===== config.mk =====
export PLATFORM = asap7
export DESIGN_NAME = mips_bus_sequencer
export DESIGN_NICKNAME = d
export VERILOG_FILES = /design/src/rtl/mips_pkg.sv /design/src/rtl/mips_bus_sequencer.sv
export SDC_FILE = /design/constraint.sdc
export NUM_CORES = 1
export LEC_CHECK = 0
export BUFFER_PORTS_ARGS = -buffer_cell BUFx2_ASAP7_75t_R
export CAP_MARGIN = 20
export CORE_ASPECT_RATIO = 1.2
export CORE_UTILIZATION = 52
export CORNER = BC
export CTS_BUF_LIST = BUFx4_ASAP7_75t_R BUFx8_ASAP7_75t_R BUFx16f_ASAP7_75t_R
export CTS_CLUSTER_DIAMETER = 5
export CTS_CLUSTER_SIZE = 8
export DETAILED_ROUTE_END_ITERATION = 8
export PLACE_DENSITY = 0.82
export SETUP_SLACK_MARGIN = 5.0
export SLEW_MARGIN = 0
export SYNTH_ARGS = -nofsm -noshare
export SYNTH_HDL_FRONTEND = slang
export SYNTH_SLANG_ARGS = --single-unit

===== constraint.sdc =====
# times in ps, capacitances in fF
create_clock -name clk -period 260 [get_ports clk]
set_clock_uncertainty 5 [all_clocks]
set_input_delay 39 -clock clk [delete_from_list [all_inputs] [get_ports clk]]
set_output_delay 39 -clock clk [all_outputs]
set_load 3 [all_outputs]

===== src/rtl/mips_pkg.sv =====
// Shared definitions for the MIPS core: sequencer state encoding and
// the default boot and halt addresses.
package mips_pkg;

  typedef enum logic [2:0] {
    FETCH  = 3'd0,
    EXEC   = 3'd1,
    MEM    = 3'd2,
    COMMIT = 3'd3,
    HALT   = 3'd4
  } state_t;

  localparam logic [31:0] DEFAULT_RESET_VECTOR = 32'hBFC00000;
  localparam logic [31:0] DEFAULT_HALT_ADDR    = 32'h00000000;

endpackage


===== src/rtl/mips_bus_sequencer.sv =====
// Multi-cycle MIPS bus sequencer: fetches an instruction, optionally performs
// one load/store, commits the next PC, and stops when the halt address is reached.
module mips_bus_sequencer
  import mips_pkg::*;
#(
  parameter logic [31:0] RESET_VECTOR = DEFAULT_RESET_VECTOR,
  parameter logic [31:0] HALT_ADDR    = DEFAULT_HALT_ADDR,
  parameter int unsigned CNT_W        = 32
) (
  input  logic             clk,
  input  logic             reset,
  input  logic             clk_enable,
  output logic [31:0]      address,
  output logic             read,
  output logic             write,
  input  logic             waitrequest,
  output logic [3:0]       byteenable,
  output logic [31:0]      writedata,
  input  logic [31:0]      readdata,
  output logic [31:0]      pc,
  output logic [31:0]      instr,
  input  logic [31:0]      pc_next,
  input  logic             mem_req,
  input  logic             mem_we,
  input  logic [31:0]      mem_addr,
  input  logic [31:0]      mem_wdata,
  input  logic [3:0]       mem_be,
  output logic [31:0]      mem_rdata,
  output logic             reg_commit,
  output logic             active,
  output logic [CNT_W-1:0] instret
);

  state_t             r_state;
  logic [31:0]        r_pc;
  logic [31:0]        r_instr;
  logic [31:0]        r_mem_rdata;
  logic [CNT_W-1:0]   r_instret;
  logic               r_active;
  logic               r_reg_commit;
  logic               r_read;
  logic               r_write;
  logic [31:0]        r_address;
  logic [3:0]         r_be;
  logic [31:0]        r_wdata;

  logic               w_done;
  logic               w_unused_addr_lsbs;

  // Requests are only ever raised in FETCH/MEM, so this is the completion strobe.
  assign w_done             = (r_read | r_write) & ~waitrequest;
  assign w_unused_addr_lsbs = ^mem_addr[1:0];

  always_ff @(posedge clk) begin
    if (reset) begin
      r_state      <= FETCH;
      r_pc         <= RESET_VECTOR;
      r_instr      <= '0;
      r_mem_rdata  <= '0;
      r_instret    <= '0;
      r_active     <= 1'b1;
      r_reg_commit <= 1'b0;
      r_read       <= 1'b1;
      r_write      <= 1'b0;
      r_address    <= {RESET_VECTOR[31:2], 2'b00};
      r_be         <= 4'hF;
      r_wdata      <= '0;
    end else if (clk_enable) begin
      case (r_state)
        FETCH: begin
          if (w_done) begin
            r_instr <= readdata;
            r_read  <= 1'b0;
            r_state <= EXEC;
          end
        end
        EXEC: begin
          if (mem_req) begin
            r_read    <= ~mem_we;
            r_write   <= mem_we;
            r_address <= {mem_addr[31:2], 2'b00};
            r_be      <= mem_be;
            r_wdata   <= mem_wdata;
            r_state   <= MEM;
          end else begin
            r_reg_commit <= 1'b1;
            r_state      <= COMMIT;
          end
        end
        MEM: begin
          if (w_done) begin
            if (r_read) r_mem_rdata <= readdata;
            r_read       <= 1'b0;
            r_write      <= 1'b0;
            r_reg_commit <= 1'b1;
            r_state      <= COMMIT;
          end
        end
        COMMIT: begin
          r_reg_commit <= 1'b0;
          r_pc         <= pc_next;
          r_instret    <= r_instret + CNT_W'(1);
          if (pc_next == HALT_ADDR) begin
            r_active <= 1'b0;
            r_state  <= HALT;
          end else begin
            // Pre-load the fetch request so it is on the bus the cycle FETCH starts.
            r_read    <= 1'b1;
            r_address <= {pc_next[31:2], 2'b00};
            r_be      <= 4'hF;
            r_state   <= FETCH;
          end
        end
        HALT: begin
          r_state <= HALT;
        end
        default: begin
          r_state <= FETCH;
        end
      endcase
    end
  end

  assign address    = r_address;
  assign read       = r_read;
  assign write      = r_write;
  assign byteenable = r_be;
  assign writedata  = r_wdata;
  assign pc         = r_pc;
  assign instr      = r_instr;
  assign mem_rdata  = r_mem_rdata;
  assign reg_commit = r_reg_commit;
  assign active     = r_active;
  assign instret    = r_instret;

endmodule


; ---- Word level (Yosys, flattened, before mapping)
; Cells that the tools add are included.
; Widths: inputs -> output; s select.
[totals]
register_bits = 203
input_bits = 138
output_inout_bits = 200
wordCells = 64
[classes]
add_sub_neg = 1
n_eq_ne = 10
mux = 20
n_bitwise = 4
n_reduce_logical = 17
[op_table]
columns = cell, count
row1 = $mux 32, 2
row2 = $pmux 32 s2, 1
row3 = $add 32x1->32 const B, 1
row4 = $logic_not 32->1, 1
row5 = $reduce_and 4->1, 4
row6 = $pmux 3 s5, 1
row7 = $reduce_and 3->1, 4
row8 = $ne 2x2->1 const B, 5
row9 = $mux 3, 3
row10 = $mux 4, 2
row11 = $pmux 4 s2, 1
row12 = $mux 1, 7
row13 = $eq 3x2->1 const B, 2
row14 = $pmux 1 s3, 2
row15 = $reduce_bool 3->1, 2
row16 = $reduce_and 5->1, 1
row17 = $reduce_bool 2->1, 2
row18 = $eq 3x1->1 const B, 1
row19 = $eq 3x3->1 const B, 1
row20 = $logic_not 3->1, 1
row21 = $ne 2x1->1 const B, 1
row22 = $not 1->1, 2
row23 = $pmux 1 s2, 1
row24 = $reduce_and 2->1, 1
row25 = 3 further kinds, 3

; ---- Depth between registers and ports, before layout
[logic_depth]
word_depth = 4
mapped_depth = 10
depth_no_buf = 6

; ---- Worst setup path before layout
; OpenSTA, ideal clock, no wires.
[synth_timing]
path_kind = reg-to-reg
startpoint = register r_instret[7], in the netlist instret[7]
endpoint = register r_instret[28], in the netlist instret[28]
t_arrival_ps = 233.9
slack_ps = 5.9
path_stages_with_launch = 9
n_path_buf = 2
synth_period_minus_slack_ps = 254.1
cell_sequence = DFFHQNx1 OR4x2 OR3x2 OR4x1 BUFx6f OR4x1 BUFx6f OAI21x1 AND3x2
[synth_via]
elab_chain_cells = 1
[synth_rtl]
columns = item, line
row1 = "start, declared", mips_bus_sequencer.sv:38  ; logic [CNT_W-1:0] r_instret;
row2 = "start signal, assigned", mips_bus_sequencer.sv:102  ; r_instret <= r_instret + CNT_W'(1);
row3 = $add 32x1->32, mips_bus_sequencer.sv:102
; Every way passes these cells.
; A chain may end at the register's enable or synchronous reset.

; ---- Worst setup path in the final report
[layout_timing]
startpoint = register r_instret[8], in the netlist instret[8]
endpoint = register r_instret[29], in the netlist instret[29]
; Same word-level chain as after synthesis.

==> reports/results.tsv <==
metric	value	unit
chip width	16.60	um
Remaining DRCs	0	
ys async rst share	0	%
clk slew on worst S/H paths	10	ps
worst hold start	mem_req	
cell mode on critical path	OR4x1	
synth cell count leaders	INVx1 (207), DFFHQNx1 (201), AO21x1 (136), OA211x2 (121), NAND2x1 (87)	
cell family with most CP delay	simple AND/OR/NAND/NOR gates	
Min Clock Period, post-route	245.6	ps
xor and xnor area share after synthesis	1.709	%
RSZ-0062 raised after global routing	false	
status	completed	
WS Path Type	register to register	
#FFs+latches synth	201	
f_max	4071	MHz
antenna-violating nets left	0	
Routability Congestion	0.5836	
DPL Wire Length	2366	um
startpoint types	register	
DP Worst Slack	11.44	ps
fraction of layout cells with a size suffix above 1	52.54	%
RR Endpoint	instret[29]$_SDFFE_PP0P_	
setup ws final	14.36	ps
largest net degree at the start of global routing	65	
post-cts repair resize count	0	
GRT Util Overall	13.33	%
Max Used Layer	M5	
routed len/inst	2.124	um
Synth warnings	1	
top_reg_cell synth	DFFHQNx1	
adder-cell share of the synthesized area	0	%
Final nets	1784	
r2r setup slk	14	ps
most frequent cell after synthesis	INVx1	
sink of the worst hold path	r_state[0]$_SDFFE_PP0P_	
CP bufs+invs	0	
CTS max path bufs	3	
Cell Rows	64	
LEAKAGE	121.3	nW
Hold Path Depth	4	
arrival time worst endpoint	306	ps
M3 WL	1919	um
max-cap violations	0	
hold buffers post-CTS	217	
critical path, cell by cell	OR4x2 > OR3x2 > OR4x1 > OR4x1 > OAI21x1 > AND3x2	
Inst Count DP	1503	
starting density of the core	53.01	%
die height	19.52	um
# Post-CTS Setup Buffers	0	
Mean Syn Cell Area	0.1221	um2
vias in the first global route	11640	
port bufs	333	
depth of the CTS H-tree	1	
FF-to-FF Start	instret[8]$_SDFFE_PP0P_	
number of DRC markers in iteration 0	360	
Ports	338	
simple-gate share of the synthesized area	19.73	%
CTS tree	built	
sequential cell area fraction in the yosys report	44.05	%
largest family of logic cells by synthesized area	compound AO/OA/AOI/OAI gates	
Tightest Hold Check Type	input port to register	
post-synthesis compound-gate area fraction	22.87	%
area leader, netlist	DFFHQNx1	
Finished Cell Area	181.8	um2
Routed M4 length	523	um
final WL	3781	um
Num CTS Buffers	30	
final setup vio count	0	
core box area	251.0	um2
cell area power density	14950	nW/um2
Worst-Margin Slew	141.0	ps
Initial DRT Pass Iterations	4	
Crit path largest cell delay	50	ps
crit path capture type	register	
via count	12160	
CP max FO	8	
drt via density	6.832	
peak supply drop	4.748	mV
die area	324.2	um2
max-slew violations	0	
Area contributors post-synth	DFFHQNx1 (44%), OA211x2 (11%), AO21x1 (8.9%), INVx1 (6.8%), NAND2x1 (5.7%)	
Syn Std Cell Area	133.1	um2
clock sink total	201	
first-pass GRT wire length	5758	um
DRT M2 WL	1127	um
root buffer cell	BUFx4	
Reg2Reg Depth	6	
final core occ	72.43	%
grt ovf	0	
fin crit share	94.48	%
CP max stage cell	OR4x1	
Crit path required time	320	ps
Worst Setup SP	instret[8]$_SDFFE_PP0P_	
Yosys top cell area share	44.05	%
Yosys cell types	31	
slew margin rel.	55.95	%
Pwr Total	2.717	mW
Skew-Pair Late Insertion Delay	73	ps
synthesized instance count	1090	
placement-stage cell area	158.5	um2
setup_tns	0	ps
Fin. Hold Viols	0	
Finished Layout Cells	1780	
# diodes	0	
hold slack final	3.252	ps
P&R area growth vs syn	36.63	%
==> cell usage in the layout, fill, tap and decap left out, types with 4 or more instances in the layout <==
cell type    n
BUFx4        6
OR4x2        4
AND4x1      22
AND3x1      16
XNOR2x2     12
BUFx8       29
AND2x2      53
NAND2x1     87
OR4x1       17
OR5x1        7
AOI21x1      5
INVx1      206
BUFx6f      10
BUFx2      572
OR2x2        5
OA21x2      14
OAI21x1     15
AND3x2       4
BUFx3       26
DFFHQNx1   201
OA211x2    121
NOR2x1      26
AO21x1     136
OR3x1       39
==> worst min-delay path, delay by kind of cell <==
family	cells	cell delay (ps)
compound gates	1	18
buf+inv	1	11
simple gates	2	23
==> how the worst max path moves through the flow <==
stage / slack, ps / end / cells after the start
detailed placement: 11 / instret[29]$_SDFFE_PP0P_ / 6
global placement: 14 / instret[28]$_SDFFE_PP0P_ / 6
floorplan: 6 / instret[28]$_SDFFE_PP0P_ / 8
CTS: 15 / instret[30]$_SDFFE_PP0P_ / 6
finish: 14 / instret[29]$_SDFFE_PP0P_ / 6
global route: 10 / instret[26]$_SDFFE_PP0P_ / 6
==> flip-flops by register name, summed over array words and instances (netlist names) <==
| signal | cells |
|---|---|
| writedata | 32 |
| byteenable | 4 |
| active | 1 |
| mem_rdata | 32 |
| pc | 32 |
| instret | 32 |
| write | 1 |
| reg_commit | 1 |
| read | 1 |
| address | 30 |
| instr | 32 |
| r_state | 3 |
==> report_power, final <==
group	switching, mW	leakage [nW]	internal, mW
clock network	0.417	4.98	0.564
registers	0.0226	32.1	1.24
logic	0.229	84.2	0.246
total	0.669	121	2.05
==> layout make-up <==
class	count	area, um2
fillers	1093	69.20
multi-input cells	596	58.99
flip-flops and latches	201	58.61
repair buffers	608	45.43
inverters	207	9.083
clock buffers	35	5.686
well taps	128	3.732
clock inverters	3	0.1895
tie cells	2	0.08748
==> cell families after synthesis <==
| logic type | Yosys count |
|---|---|
| buffers and inverters | 292 |
| other | 1 |
| DFF | 201 |
| and+or+nand+nor | 287 |
| AOI/OAI and AO/OA | 295 |
| xor gates and xnor gates | 14 |
==> routing by layer <==
| metal | up-vias | GRT usage [%] |
|---|---|---|
| M7 | - | 0 |
| M1 | 4683 | - |
| M3 | 1104 | 28.63 |
| M2 | 6141 | 25.88 |
| M6 | 0 | 0 |
| M4 | 233 | 5.684 |
| M5 | 0 | 4.506 |
No activity file was read; power rests on OpenSTA's default activity.
